--- config.mk ---
export PLATFORM = ihp-sg13g2
export DESIGN_NAME = cpu_ctrl_fsm_flat
export DESIGN_NICKNAME = d
export VERILOG_FILES = /design/src/rtl/cpu_ctrl_fsm_if.sv /design/src/rtl/cpu_ctrl_fsm.sv /design/src/flat_wrapper.sv
export SDC_FILE = /design/constraint.sdc
export NUM_CORES = 1
export LEC_CHECK = 0
export CAP_MARGIN = 20
export CELL_PAD_IN_SITES_DETAIL_PLACEMENT = 0
export CELL_PAD_IN_SITES_GLOBAL_PLACEMENT = 1
export CORE_MARGIN = 20
export CORE_UTILIZATION = 45
export DETAILED_ROUTE_END_ITERATION = 12
export DONT_BUFFER_PORTS = 1
export HOLD_SLACK_MARGIN = 0.1
export PLACE_DENSITY_LB_ADDON = 0.1
export SLEW_MARGIN = 25
export SYNTH_ARGS = -nofsm -noshare
export SYNTH_HDL_FRONTEND = slang
export SYNTH_SLANG_ARGS = --single-unit
export TNS_END_PERCENT = 20
--- constraint.sdc ---
create_clock -name clk -period 1.89 [get_ports clk]
set_input_delay 0.0945 -clock clk [delete_from_list [all_inputs] [get_ports clk]]
set_output_delay 0.0945 -clock clk [all_outputs]
set_load 0.02 [all_outputs]
--- src/rtl/cpu_ctrl_fsm_if.sv ---
// cpu_ctrl_fsm_if: bus bundle between the control sequencer and the rest
// of the core (instruction memory, data memory, datapath).
//   master : the sequencer (drives requests, strobes and selects)
//   slave  : memories/datapath (drive ins, acks and the ALU zero flag)
interface cpu_ctrl_fsm_if;
    // memory / datapath -> sequencer
    logic [15:0] ins;
    logic        imem_ack;
    logic        dmem_ack;
    logic        alu_zero;
    // sequencer -> memory / datapath
    logic        imem_req;
    logic        dmem_req;
    logic        dmem_we;
    logic        ir_load;
    logic        pc_en;
    logic        pc_src_br;
    logic        alu_src_imm;
    logic [1:0]  alu_op;
    logic        reg_we;
    logic        wb_sel_mem;
    logic        halted;
    logic        fault;
    logic [1:0]  fault_code;

    modport master (
        input  ins, imem_ack, dmem_ack, alu_zero,
        output imem_req, dmem_req, dmem_we, ir_load, pc_en, pc_src_br,
               alu_src_imm, alu_op, reg_we, wb_sel_mem, halted, fault,
               fault_code
    );

    modport slave (
        output ins, imem_ack, dmem_ack, alu_zero,
        input  imem_req, dmem_req, dmem_we, ir_load, pc_en, pc_src_br,
               alu_src_imm, alu_op, reg_we, wb_sel_mem, halted, fault,
               fault_code
    );
endinterface

--- src/rtl/cpu_ctrl_fsm.sv ---
// cpu_ctrl_fsm: multi-cycle control sequencer for the 16-bit core.
// FETCH -> DECODE -> EXEC -> [MEM] -> [WB] -> FETCH, with HALTED and FAULT
// as terminal states left only through reset. A wait counter watches the
// imem/dmem handshakes and raises a sticky bus-timeout fault.
// Ports:
//   clk    : system clock, rising edge
//   rst_n  : asynchronous active-low reset
//   bus    : cpu_ctrl_fsm_if.master (fetch/data handshakes, datapath
//            selects, status halted/fault/fault_code)
// Parameters:
//   TIMEOUT : wait cycles allowed on an unacknowledged request (1..255)
//   CNT_W   : wait counter width, 2**CNT_W > TIMEOUT
module cpu_ctrl_fsm #(
    parameter int TIMEOUT = 15,
    parameter int CNT_W   = 8
) (
    input  logic           clk,
    input  logic           rst_n,
    cpu_ctrl_fsm_if.master bus
);

    typedef enum logic [2:0] {
        S_FETCH, S_DECODE, S_EXEC, S_MEM, S_WB, S_HALTED, S_FAULT
    } state_e;

    localparam logic [3:0] OP_LOAD  = 4'b0000;
    localparam logic [3:0] OP_ALUI  = 4'b0001;
    localparam logic [3:0] OP_BEQ   = 4'b0010;
    localparam logic [3:0] OP_RTYPE = 4'b0011;
    localparam logic [3:0] OP_STORE = 4'b1000;
    localparam logic [3:0] OP_HALT  = 4'b1111;

    // The wait cycle in which the counter would reach TIMEOUT is the last
    // one tolerated; an ack arriving in that same cycle still wins.
    localparam logic [CNT_W-1:0] CNT_LAST = CNT_W'(TIMEOUT - 1);

    state_e           state_q;
    logic [3:0]       opcode_q;
    logic [CNT_W-1:0] cnt_q;
    logic [1:0]       fault_code_q;

    logic legal;
    always_comb begin
        case (opcode_q)
            OP_LOAD, OP_ALUI, OP_BEQ, OP_RTYPE, OP_STORE, OP_HALT: legal = 1'b1;
            default:                                               legal = 1'b0;
        endcase
    end

    // Sequencer state, latched opcode, wait counter and fault code.
    // The counter is cleared on every state change.
    always_ff @(posedge clk or negedge rst_n) begin
        if (!rst_n) begin
            state_q      <= S_FETCH;
            opcode_q     <= 4'b0000;
            cnt_q        <= '0;
            fault_code_q <= 2'b00;
        end else begin
            case (state_q)
                S_FETCH: begin
                    if (bus.imem_ack) begin
                        opcode_q <= bus.ins[15:12];
                        state_q  <= S_DECODE;
                        cnt_q    <= '0;
                    end else if (cnt_q == CNT_LAST) begin
                        state_q      <= S_FAULT;
                        fault_code_q <= 2'b10;
                        cnt_q        <= '0;
                    end else begin
                        cnt_q <= cnt_q + 1'b1;
                    end
                end
                S_DECODE: begin
                    cnt_q <= '0;
                    if (!legal) begin
                        state_q      <= S_FAULT;
                        fault_code_q <= 2'b01;
                    end else if (opcode_q == OP_HALT) begin
                        state_q <= S_HALTED;
                    end else begin
                        state_q <= S_EXEC;
                    end
                end
                S_EXEC: begin
                    cnt_q <= '0;
                    case (opcode_q)
                        OP_LOAD, OP_STORE: state_q <= S_MEM;
                        OP_ALUI, OP_RTYPE: state_q <= S_WB;
                        default:           state_q <= S_FETCH;
                    endcase
                end
                S_MEM: begin
                    if (bus.dmem_ack) begin
                        state_q <= (opcode_q == OP_LOAD) ? S_WB : S_FETCH;
                        cnt_q   <= '0;
                    end else if (cnt_q == CNT_LAST) begin
                        state_q      <= S_FAULT;
                        fault_code_q <= 2'b11;
                        cnt_q        <= '0;
                    end else begin
                        cnt_q <= cnt_q + 1'b1;
                    end
                end
                S_WB: begin
                    cnt_q   <= '0;
                    state_q <= S_FETCH;
                end
                default: begin
                    // HALTED / FAULT: held until reset
                    cnt_q <= '0;
                end
            endcase
        end
    end

    // Output decode from {state, opcode}. The FETCH request and strobes are
    // gated by rst_n because reset parks the state in FETCH, and all
    // outputs must read 0 while reset is asserted.
    always_comb begin
        bus.imem_req    = 1'b0;
        bus.dmem_req    = 1'b0;
        bus.dmem_we     = 1'b0;
        bus.ir_load     = 1'b0;
        bus.pc_en       = 1'b0;
        bus.pc_src_br   = 1'b0;
        bus.alu_src_imm = 1'b0;
        bus.alu_op      = 2'b00;
        bus.reg_we      = 1'b0;
        bus.wb_sel_mem  = 1'b0;
        bus.halted      = 1'b0;
        bus.fault       = 1'b0;
        bus.fault_code  = 2'b00;
        case (state_q)
            S_FETCH: begin
                bus.imem_req = rst_n;
                if (rst_n && bus.imem_ack) begin
                    bus.ir_load = 1'b1;
                    bus.pc_en   = 1'b1;
                end
            end
            S_EXEC: begin
                case (opcode_q)
                    OP_RTYPE: bus.alu_op = 2'b10;
                    OP_BEQ: begin
                        bus.alu_op = 2'b01;
                        if (bus.alu_zero) begin
                            bus.pc_en     = 1'b1;
                            bus.pc_src_br = 1'b1;
                        end
                    end
                    default: bus.alu_src_imm = 1'b1;  // LOAD/STORE/ALUI
                endcase
            end
            S_MEM: begin
                bus.dmem_req    = 1'b1;
                bus.dmem_we     = (opcode_q == OP_STORE);
                bus.alu_src_imm = 1'b1;  // keep the address stable
            end
            S_WB: begin
                bus.reg_we     = 1'b1;
                bus.wb_sel_mem = (opcode_q == OP_LOAD);
            end
            S_HALTED: bus.halted = 1'b1;
            S_FAULT: begin
                bus.fault      = 1'b1;
                bus.fault_code = fault_code_q;
            end
            default: ;
        endcase
    end

endmodule

--- src/flat_wrapper.sv ---
// flat-port wrapper written by rule: the top's interface ports become plain ports
module cpu_ctrl_fsm_flat 
#(
    parameter int TIMEOUT = 15,
    parameter int CNT_W   = 8
)
  (clk, rst_n, bus_ins, bus_imem_ack, bus_dmem_ack, bus_alu_zero, bus_imem_req, bus_dmem_req, bus_dmem_we, bus_ir_load, bus_pc_en, bus_pc_src_br, bus_alu_src_imm, bus_alu_op, bus_reg_we, bus_wb_sel_mem, bus_halted, bus_fault, bus_fault_code);
  cpu_ctrl_fsm_if bus_i ();
  input  logic clk;
  input  logic rst_n;
  input wire logic [$bits(bus_i.ins)-1:0] bus_ins;
  input wire logic [$bits(bus_i.imem_ack)-1:0] bus_imem_ack;
  input wire logic [$bits(bus_i.dmem_ack)-1:0] bus_dmem_ack;
  input wire logic [$bits(bus_i.alu_zero)-1:0] bus_alu_zero;
  output wire logic [$bits(bus_i.imem_req)-1:0] bus_imem_req;
  output wire logic [$bits(bus_i.dmem_req)-1:0] bus_dmem_req;
  output wire logic [$bits(bus_i.dmem_we)-1:0] bus_dmem_we;
  output wire logic [$bits(bus_i.ir_load)-1:0] bus_ir_load;
  output wire logic [$bits(bus_i.pc_en)-1:0] bus_pc_en;
  output wire logic [$bits(bus_i.pc_src_br)-1:0] bus_pc_src_br;
  output wire logic [$bits(bus_i.alu_src_imm)-1:0] bus_alu_src_imm;
  output wire logic [$bits(bus_i.alu_op)-1:0] bus_alu_op;
  output wire logic [$bits(bus_i.reg_we)-1:0] bus_reg_we;
  output wire logic [$bits(bus_i.wb_sel_mem)-1:0] bus_wb_sel_mem;
  output wire logic [$bits(bus_i.halted)-1:0] bus_halted;
  output wire logic [$bits(bus_i.fault)-1:0] bus_fault;
  output wire logic [$bits(bus_i.fault_code)-1:0] bus_fault_code;
  assign bus_i.ins = bus_ins;
  assign bus_i.imem_ack = bus_imem_ack;
  assign bus_i.dmem_ack = bus_dmem_ack;
  assign bus_i.alu_zero = bus_alu_zero;
  assign bus_imem_req = bus_i.imem_req;
  assign bus_dmem_req = bus_i.dmem_req;
  assign bus_dmem_we = bus_i.dmem_we;
  assign bus_ir_load = bus_i.ir_load;
  assign bus_pc_en = bus_i.pc_en;
  assign bus_pc_src_br = bus_i.pc_src_br;
  assign bus_alu_src_imm = bus_i.alu_src_imm;
  assign bus_alu_op = bus_i.alu_op;
  assign bus_reg_we = bus_i.reg_we;
  assign bus_wb_sel_mem = bus_i.wb_sel_mem;
  assign bus_halted = bus_i.halted;
  assign bus_fault = bus_i.fault;
  assign bus_fault_code = bus_i.fault_code;
  cpu_ctrl_fsm #(.TIMEOUT(TIMEOUT), .CNT_W(CNT_W)) u_core (.clk(clk), .rst_n(rst_n), .bus(bus_i));
endmodule
==> results by group, run 1 <==
Timing
  – Worst-Margin Slew: 313 ps
  – Slew Limit Fails: 0
  – Fmax: 690 MHz
  – Fin Setup TNS: 0 ps
  – Final Hold Viols: 0
  – Fin crit period: 1450 ps
  – Relative slew slack: 87.5%
  – Final setup viols: 0
  – Max-fanout violation count: 0
  – Final period util: 76.6%
  – Worst Skew: 7.70 ps
  – RSZ-0062 raised after global routing: false
  – Setup ws final: 442 ps

Route
  – Detail Route Antenna Nets: 0
  – Highest metal used: Metal4
  – Vias per Instance: 6.05
  – Routed len/inst: 23.9 µm
  – Detailed-router iteration count before antenna repair: 4
  – Starting DRT DRC Count: 25
  – Drc violations: 0
  – Metal2 WL: 1650 µm
  – Via count: 793
  – Total wire length: 3130 µm
  – Metal4 WL: 36 µm
  – Metal3 wire length: 1440 µm

Place
  – Routability cong.: 0.484
  – DP Area: 0.00179 mm²
  – DP Worst Slack: 655 ps
  – Hpwl dp: 2350 µm
  – Port Buf Inserts: 0

Yosys
  – Synth top area share: 45.6%
  – Mapped Area: 0.00183 mm²
  – Most frequent cells after synthesis: dfrbpq_1, nor2_1, and2_1, o21ai_1, nor2b_1
  – Avg Synthesized Cell Area: 15.9 µm²
  – Synth area leader: dfrbpq_1
  – Post-synthesis sequential area ratio: 45.6%
  – Top cells by area, synth: dfrbpq_1, nor2_1, and2_1
  – Yosys Warn Count: 1
  – Yosys cell types: 27
  – Synth Register Bits: 17
  – Synthesized Nets: 136
  – Cell with the most instances after synthesis: dfrbpq_1
  – Gate count after technology mapping: 115
  – Top FF cell, synth: dfrbpq_1

Outcome
  – Status: complete, no violations

Floorplanning
  – Full die area: 0.0108 mm²
  – Core area: 0.00383 mm²
  – Ports: 36
  – Die Y: 104 µm
  – Row cnt: 16
  – Die width: 104 µm
  – Tapcell Cnt: 0
  – Initial Util: 47.7%

Worst setup path
  – CP endpoint kind: primary output
  – CP startpoint: u_core.state_q[1]
  – Worst endpoint required time: 1800 ps
  – RR Startpoint: u_core.state_q[1]
  – R2R Setup Slk: 610 ps
  – Worst EP arrival: 1350 ps
  – Worst-path fanout max: 7
  – RR Endpoint: u_core.fault_code_q[0]
  – Reg2reg path depth: 6
  – CP Launch Type: register
  – CP endpoint: bus_pc_en
  – Critical path class: reg -> out

Power and ir drop
  – Pwr Density: 321 mW/mm²
  – Worst vdd ir: 2.00 mV
  – Pleak: 0.125 µW
  – Total power: 627 µW

Clock tree
  – # Post-CTS Setup Buffers: 0
  – Worst-skew pair later-pin latency: 190 ps
  – Clock buffer count from CTS: 5
  – Root Buffer: buf_2
  – CTS Sinks: 17
  – Clk pin slew, worst setup/hold paths: 60 ps
  – Clk buf depth: 2
  – TritonCTS clock tree: done
  – H-Tree Depth: 2

Global routing
  – Initial antenna violation count: 0
  – Grt ovf: 0
  – Largest net degree at the start of global routing: 18
  – Vias in the first global route: 836
  – First-pass GRT wire length: 5010 µm
  – GRT Total Usage: 4.25%

Cells and area
  – Final core occ: 50.9%
  – Share of post-route cells with drive strength above 1: 6.11%
  – Post-layout nets: 151
  – Antenna diode count: 0
  – Area Growth Syn to Fin: 6.85%
  – Post-route cell area: 0.00195 mm²

Flow run
  – Max cap viols: 0

Hold path
  – Hold/Removal Path Class: in -> reg
  – HP Start: bus_imem_ack
==> through the flow <==
stage | cells | hold slack (ps)
floorplan | 115 | 192
CTS | 129 | 112
global placement | 116 | 200
detailed placement | 116 | 202
global route | 131 | 120
finish | 131 | 119
==> cell families after synthesis <==
logic type | after synthesis | share of synthesized area [%]
xor+xnor | 7 | 5.56
mux | 4 | 3.97
compound gates | 17 | 9.03
buf+inv | 8 | 4.97
simple gates | 62 | 30.9
flops | 17 | 45.6
==> cells in the final DEF (no fill, tap or decap) <==
cell type | netlist | final
a21oi_1 | 5 | 5
a221oi_1 | 1 | 1
a22oi_1 | 3 | 3
and2_1 | 8 | 8
and3_1 | 2 | 2
and4_1 | 2 | 2
buf_1 | 2 | 7
buf_2 | 1 | 5
dfrbpq_1 | 17 | 17
dlygate4sd3_1 | 0 | 5
inv_1 | 4 | 7
mux2_1 | 4 | 4
nand2_1 | 6 | 6
nand2b_1 | 4 | 4
nand3_1 | 4 | 4
nand3b_1 | 1 | 1
nand4_1 | 3 | 3
nor2_1 | 14 | 14
nor2_2 | 1 | 1
nor2b_1 | 7 | 7
nor2b_2 | 2 | 2
nor3_1 | 3 | 3
nor4_1 | 1 | 1
o21ai_1 | 8 | 8
or2_1 | 4 | 4
xnor2_1 | 2 | 2
xor2_1 | 5 | 5
==> critical path, cell delays in order, from the launching register on <==
cell      delay (ps)
dfrbpq_1         250
buf_1            180
nand2b_1         120
nor3_1           120
buf_1            160
and2_1           180
or2_1            160
==> report_power, final <==
group	internal (µW)	switching [µW]
Clock	57.3	83.4
Sequential	471	0
Combinational	8.18	7.79
==> how the worst min path moves through the flow <==
stage | to | slack (ps) | cells past startpoint
floorplan | u_core.cnt_q[0] | 190 | 0
global placement | u_core.opcode_q[0] | 200 | 0
detailed placement | u_core.opcode_q[0] | 200 | 0
CTS | u_core.state_q[1] | 110 | 3
global route | u_core.state_q[1] | 120 | 3
finish | u_core.state_q[1] | 120 | 3
==> final cells by class <==
cell class / count / area [µm²]
Multi-Input combinational cell: 90 / 904
Fill cell: 222 / 1880
Clock inverter: 3 / 16.3
Inverter: 4 / 21.8
Clock buffer: 5 / 45.4
Sequential cell: 17 / 833
Timing Repair Buffer: 12 / 132
==> per-layer routing <==
layer	track usage (%)	up-vias
Metal2	10.4	351
Metal5	0	-
Metal4	0	0
Metal3	7.06	8
Metal1	-	434
==> registers in the layout (all words and copies together) (netlist names) <==
name / cells
u_core.fault_code_q: 2
u_core.opcode_q: 4
u_core.cnt_q: 8
u_core.state_q: 3
==> repair_timing <==
item	4_1_cts	5_1_grt
endpoints found under the hold margin	21	0
hold buffers	5	0
gates resized for setup	0	0
(Power assumes the default switching activity.)
==> run 2: changes to the inputs <==
--- a/config.mk
+++ b/config.mk
@@ -9,7 +9,7 @@
 export CELL_PAD_IN_SITES_DETAIL_PLACEMENT = 0
 export CELL_PAD_IN_SITES_GLOBAL_PLACEMENT = 1
 export CORE_MARGIN = 20
-export CORE_UTILIZATION = 45
+export CORE_UTILIZATION = 42
 export DETAILED_ROUTE_END_ITERATION = 12
 export DONT_BUFFER_PORTS = 1
 export HOLD_SLACK_MARGIN = 0.1
==> constraint.sdc (replaced) <==
create_clock -name clk -period 1.2 [get_ports clk]
set_input_delay 0.06 -clock clk [delete_from_list [all_inputs] [get_ports clk]]
set_output_delay 0.06 -clock clk [all_outputs]
set_load 0.02 [all_outputs]
==> results by group, run 2 (synthesis results as in run 1) <==
Global routing
  – Vias in the first global route: 901
  – Grt ovf: 0
  – Largest net degree at the start of global routing: 18
  – First-pass GRT wire length: 5360 µm
  – GRT Total Usage: 4.43%
  – Initial antenna violation count: 0

Hold path
  – Hold/Removal Path Class: in -> reg

Timing
  – Max-fanout violation count: 0
  – Relative slew slack: 88.2%
  – Final period util: 91.4%
  – Fmax: 912 MHz
  – Worst-Margin Slew: 296 ps
  – Slew Limit Fails: 0
  – RSZ-0062 raised after global routing: false
  – Final Hold Viols: 0
  – Fin crit period: 1100 ps
  – Worst Skew: 6.57 ps
  – Final setup viols: 0
  – Fin Setup TNS: 0 ps

Cells and area
  – Post-layout nets: 161
  – Largest registers: u_core.cnt_q: 8 flops, u_core.opcode_q: 4 flops, u_core.state_q: 3 flops
  – Largest register by flop count: u_core.cnt_q
  – Largest register FFs: 8
  – Share of post-route cells with drive strength above 1: 9.93%
  – Area Growth Syn to Fin: 12.9%
  – Antenna diode count: 0
  – Commonest non-fill, non-tap cells in the layout: buf_1, dfrbpq_1, nor2_1, and2_1, o21ai_1

Route
  – Detailed-router iteration count before antenna repair: 4
  – Via count: 816
  – Detail Route Antenna Nets: 0
  – Routed len/inst: 23.7 µm
  – Vias per Instance: 5.79
  – Total wire length: 3340 µm
  – Drc violations: 0
  – Starting DRT DRC Count: 35

Floorplanning
  – Full die area: 0.0112 mm²
  – Ports: 36
  – Row cnt: 16
  – Die Y: 106 µm
  – Initial Util: 45.9%
  – Die width: 106 µm
  – Core area: 0.00398 mm²
  – Tapcell Cnt: 0

Worst setup path
  – RR Endpoint: u_core.fault_code_q[0]
  – Worst endpoint required time: 1140 ps
  – Critical path class: reg -> out
  – CP endpoint: bus_pc_en
  – CP startpoint: u_core.state_q[0]
  – Worst-path fanout max: 8
  – Reg2reg path depth: 5
  – CP Launch Type: register
  – Worst EP arrival: 1040 ps
  – R2R Setup Slk: 120 ps
  – RR Startpoint: u_core.state_q[0]
  – CP endpoint kind: primary output

Place
  – Routability cong.: 0.517
  – Port Buf Inserts: 0
  – Hpwl dp: 2550 µm

Clock tree
  – Worst-skew pair later-pin latency: 190 ps
  – Clk buf depth: 2
  – Clock buffer count from CTS: 5
  – Clk pin slew, worst setup/hold paths: 60 ps
  – H-Tree Depth: 2
  – TritonCTS clock tree: done
  – Root Buffer: buf_2
  – CTS Sinks: 17
  – # Post-CTS Setup Buffers: 0

Power and ir drop
  – Switching Share: 15.1%
  – Pwr Density: 483 mW/mm²
  – Worst vdd ir: 2.73 mV
  – Pint: 847 µW
  – Comb pwr share: 2.8%
  – Sequential share of power: 74.4%
  – Pleak: 0.130 µW
  – Total power: 997 µW
  – Psw: 150 µW
  – Clock network power share: 22.8%

Outcome
  – Status: complete, no violations

Flow run
  – Max cap viols: 0
run 2: changes by cell type in the layout (fill, tap and decap cells not counted):
cell and delta:
nor3_1 -2, nor2_2 +1, buf_4 +1, dfrbpq_1 -2
nor3_2 +2, buf_1 +8, dlygate4sd3_1 +1, nor2_1 -1
dfrbpq_2 +2
run 2: worst max-delay path: stages (launching register included):
cell,delay (ps)
dfrbpq_2,230
buf_1,110
nor3_2,140
and2_1,130
and2_1,100
or2_1,130
run 2: timing repair:
item,in CTS,in global routing
endpoints found under the hold margin,24,0
endpoints found under the setup margin,2,6
pin swaps,0,1
hold buffers,6,0
gates cloned,0,0
gates resized for setup,1,5
run 2: worst min-delay path by stage:
| stage | from | to | slack [ps] | cells past startpoint |
|---|---|---|---|---|
| 2_1_floorplan | rst_n | u_core.cnt_q[0] | 160 | 0 |
| 3_3_place_gp | rst_n | u_core.opcode_q[0] | 170 | 0 |
| 3_5_place_dp | rst_n | u_core.opcode_q[0] | 170 | 0 |
| 4_1_cts | bus_dmem_ack | u_core.state_q[0] | 110 | 4 |
| 5_1_grt | bus_dmem_ack | u_core.state_q[0] | 110 | 4 |
| 6_report | bus_dmem_ack | u_core.state_q[0] | 120 | 4 |
run 2: cell type report:
type,instances,area [µm²]
sequential,17,836
timing repair buffer,22,221
clock inverter,3,16.3
inverter,4,21.8
fill,224,1910
multi-input combinational,90,922
clock buffer,5,45.4
run 2: layer usage:
metal | wire length, µm | global-route usage (%)
Metal2 | 1680 | 9.94
Metal3 | 1640 | 8.00
Metal4 | 22 | 0
Metal5 | 0 | 0
run 2: power by group through the flow:
stage | clock network (µW) | registers (µW) | logic, µW
2_1_floorplan | 0 | 754 | 5.93
3_3_place_gp | 0 | 754 | 6.85
3_5_place_dp | 0 | 754 | 6.84
4_1_cts | 239 | 740 | 26.4
5_1_grt | 263 | 739 | 30.5
6_report | 227 | 741 | 28.3
run 2: per-stage QoR:
step           cell area [µm²]  hold WS (ps)  setup slack (ps)  utilization (%)  std cells
5_1_grt                   2060           109              9.21             51.9        141
2_1_floorplan             1830           157              39.7                -        115
3_3_place_gp              1850           167               118             46.6        124
4_1_cts                   2020           112              33.2             50.8        138
3_5_place_dp              1850           166              94.3             46.6        124
6_report                  2060           121               104             51.9        141
==> run 3: changes to the inputs <==
--- a/config.mk
+++ b/config.mk
@@ -9,12 +9,12 @@
 export CELL_PAD_IN_SITES_DETAIL_PLACEMENT = 0
 export CELL_PAD_IN_SITES_GLOBAL_PLACEMENT = 1
 export CORE_MARGIN = 20
-export CORE_UTILIZATION = 42
+export CORE_UTILIZATION = 45
 export DETAILED_ROUTE_END_ITERATION = 12
 export DONT_BUFFER_PORTS = 1
 export HOLD_SLACK_MARGIN = 0.1
 export PLACE_DENSITY_LB_ADDON = 0.1
-export SLEW_MARGIN = 25
+export SLEW_MARGIN = 15
 export SYNTH_ARGS = -nofsm -noshare
 export SYNTH_HDL_FRONTEND = slang
 export SYNTH_SLANG_ARGS = --single-unit
==> constraint.sdc (replaced) <==
create_clock -name clk -period 1.1 [get_ports clk]
set_input_delay 0.055 -clock clk [delete_from_list [all_inputs] [get_ports clk]]
set_output_delay 0.055 -clock clk [all_outputs]
set_load 0.02 [all_outputs]
==> results by group, run 3 (synthesis results as in run 1) <==
Outcome
  – Status: complete, no violations

Hold path
  – Hold/Removal Path Class: in -> reg
  – HP Start: bus_dmem_ack
  – Worst Hold Depth: 4
  – Hold Path End: u_core.state_q[0]

Route
  – Highest metal used: Metal4
  – Metal3 wire length: 1510 µm
  – Metal4 WL: 21 µm
  – Total wire length: 3360 µm
  – Metal2 WL: 1830 µm
  – Detailed-router iteration count before antenna repair: 4
  – Starting DRT DRC Count: 24
  – Detail Route Antenna Nets: 0
  – Routed len/inst: 23.0 µm
  – Via count: 833
  – Vias per Instance: 5.71
  – Drc violations: 0

Global routing
  – First-pass GRT wire length: 5340 µm
  – GRT Total Usage: 4.57%
  – Grt ovf: 0
  – Largest net degree at the start of global routing: 18
  – Initial antenna violation count: 0
  – Vias in the first global route: 882

Timing
  – Relative slew slack: 91.0%
  – Final setup viols: 0
  – Slew Limit Fails: 0
  – RSZ-0062 raised after global routing: true
  – Max-fanout violation count: 0
  – Worst-Margin Slew: 225 ps
  – Worst Skew: 4.58 ps
  – Fin crit period: 1060 ps
  – Final period util: 96.3%
  – Final Hold Viols: 0
  – Fmax: 944 MHz
  – Hold_ws: 125 ps

Floorplanning
  – Core area: 0.00383 mm²
  – Full die area: 0.0108 mm²
  – Ports: 36
  – Row cnt: 16
  – Die Y: 104 µm
  – Tapcell Cnt: 0
  – Initial Util: 47.7%
  – Die width: 104 µm

Worst setup path
  – RR Startpoint: u_core.state_q[0]
  – Max stage delay cell, worst path: dfrbpq_2
  – Worst endpoint required time: 1040 ps
  – CP endpoint kind: primary output
  – CP cell instances: nor2_1 > nand3_1 > nor3_2 > and2_1 > or2_1
  – CP Launch Type: register
  – Worst-path fanout max: 5
  – Critical path class: reg -> out
  – Worst EP arrival: 1000 ps
  – Reg2reg path depth: 6
  – CP peak stage delay: 210 ps
  – R2R Setup Slk: 130 ps
  – RR Endpoint: u_core.fault_code_q[0]

Cells and area
  – FILL cells: 228
  – Post-route cell area: 0.00214 mm²
  – Post-layout nets: 166
  – Commonest non-fill, non-tap cells in the layout: buf_1, nor2_1, dfrbpq_1
  – Share of post-route cells with drive strength above 1: 17.8%
  – Area Growth Syn to Fin: 17.4%
  – Largest register by flop count: u_core.cnt_q
  – Most common cell after layout, fill and taps aside: buf_1
  – Largest register FFs: 8
  – Antenna diode count: 0
  – Largest registers: u_core.cnt_q: 8 flops, u_core.opcode_q: 4 flops, u_core.state_q: 3 flops

Clock tree
  – Worst-skew pair later-pin latency: 190 ps
  – Root Buffer: buf_2
  – H-Tree Depth: 2
  – TritonCTS clock tree: done
  – Clk pin slew, worst setup/hold paths: 60 ps
  – Clk buf depth: 2
  – Clock buffer count from CTS: 5
  – CTS Sinks: 17

Place
  – DP Area: 0.00190 mm²
  – Port Buf Inserts: 0
  – Routability cong.: 0.498
  – Hpwl dp: 2500 µm

Power and ir drop
  – Clock network power share: 21.9%
  – Sequential share of power: 75.3%
  – Pint: 925 µW
  – Pleak: 0.113 µW
  – Psw: 152 µW
  – Worst vdd ir: 10.3 mV
  – Pwr Density: 502 mW/mm²
  – Switching Share: 14.1%
  – Comb pwr share: 2.8%

Flow run
  – Max cap viols: 0
## run 3: stage by stage
stage          utilization [%]  total power, µW  setup TNS, ps  setup slack (ps)  cells
2_1_floorplan                -              829              0              58.3    115
3_3_place_gp              49.6              830              0              41.8    127
3_5_place_dp              49.6              830              0              28.8    127
4_1_cts                   54.6             1080              0              3.33    143
5_1_grt                   56.0             1110          -40.9             -36.4    146
6_report                  56.0             1080              0              40.9    146
## run 3: repair_timing
action,CTS,global route
hold buffers,6,0
gates resized for setup,4,11
hold endpoints to repair,24,0
cloned,0,0
setup buffers,2,1
setup endpoints to repair,3,6
pin swaps,2,5
## run 3: cell type report
type,instances,area [µm²],area share [%]
clock buffers,5,45.4,2.12
inverters,4,23.6,1.10
multi-input cells,90,929,43.3
clock inverters,3,16.3,0.761
flip-flops and latches,17,844,39.3
repair buffers,27,287,13.4
## run 3: worst max-delay path: cells and delay by family (launching register included)
family / cells / cell delay, ps
DFF: 1 / 210
and+or+nand+nor: 5 / 600
## run 3: layer usage
metal,vias to the layer above,GRT usage (%)
Metal1,464,-
Metal5,-,0
Metal2,362,11.5
Metal4,0,0
Metal3,7,7.36
## run 3: power by group through the flow
stage / Sequential, µW / Combinational [µW] / Clock [µW]
after global placement: 823 / 7.40 / 0
after CTS: 810 / 28.5 / 243
after global routing: 809 / 33.0 / 269
after floorplan: 823 / 6.47 / 0
after detailed placement: 823 / 7.60 / 0
final: 811 / 30.4 / 236
## run 3: worst max path at each step
| stage | end | depth (start not counted) | startpoint |
|---|---|---|---|
| 6_report | bus_pc_en | 5 | u_core.opcode_q[3] |
| 4_1_cts | bus_pc_en | 5 | u_core.state_q[2] |
| 2_1_floorplan | bus_pc_en | 5 | u_core.state_q[1] |
| 3_3_place_gp | u_core.fault_code_q[0] | 5 | u_core.state_q[1] |
| 5_1_grt | bus_pc_en | 5 | u_core.opcode_q[3] |
| 3_5_place_dp | u_core.opcode_q[2] | 4 | u_core.state_q[0] |
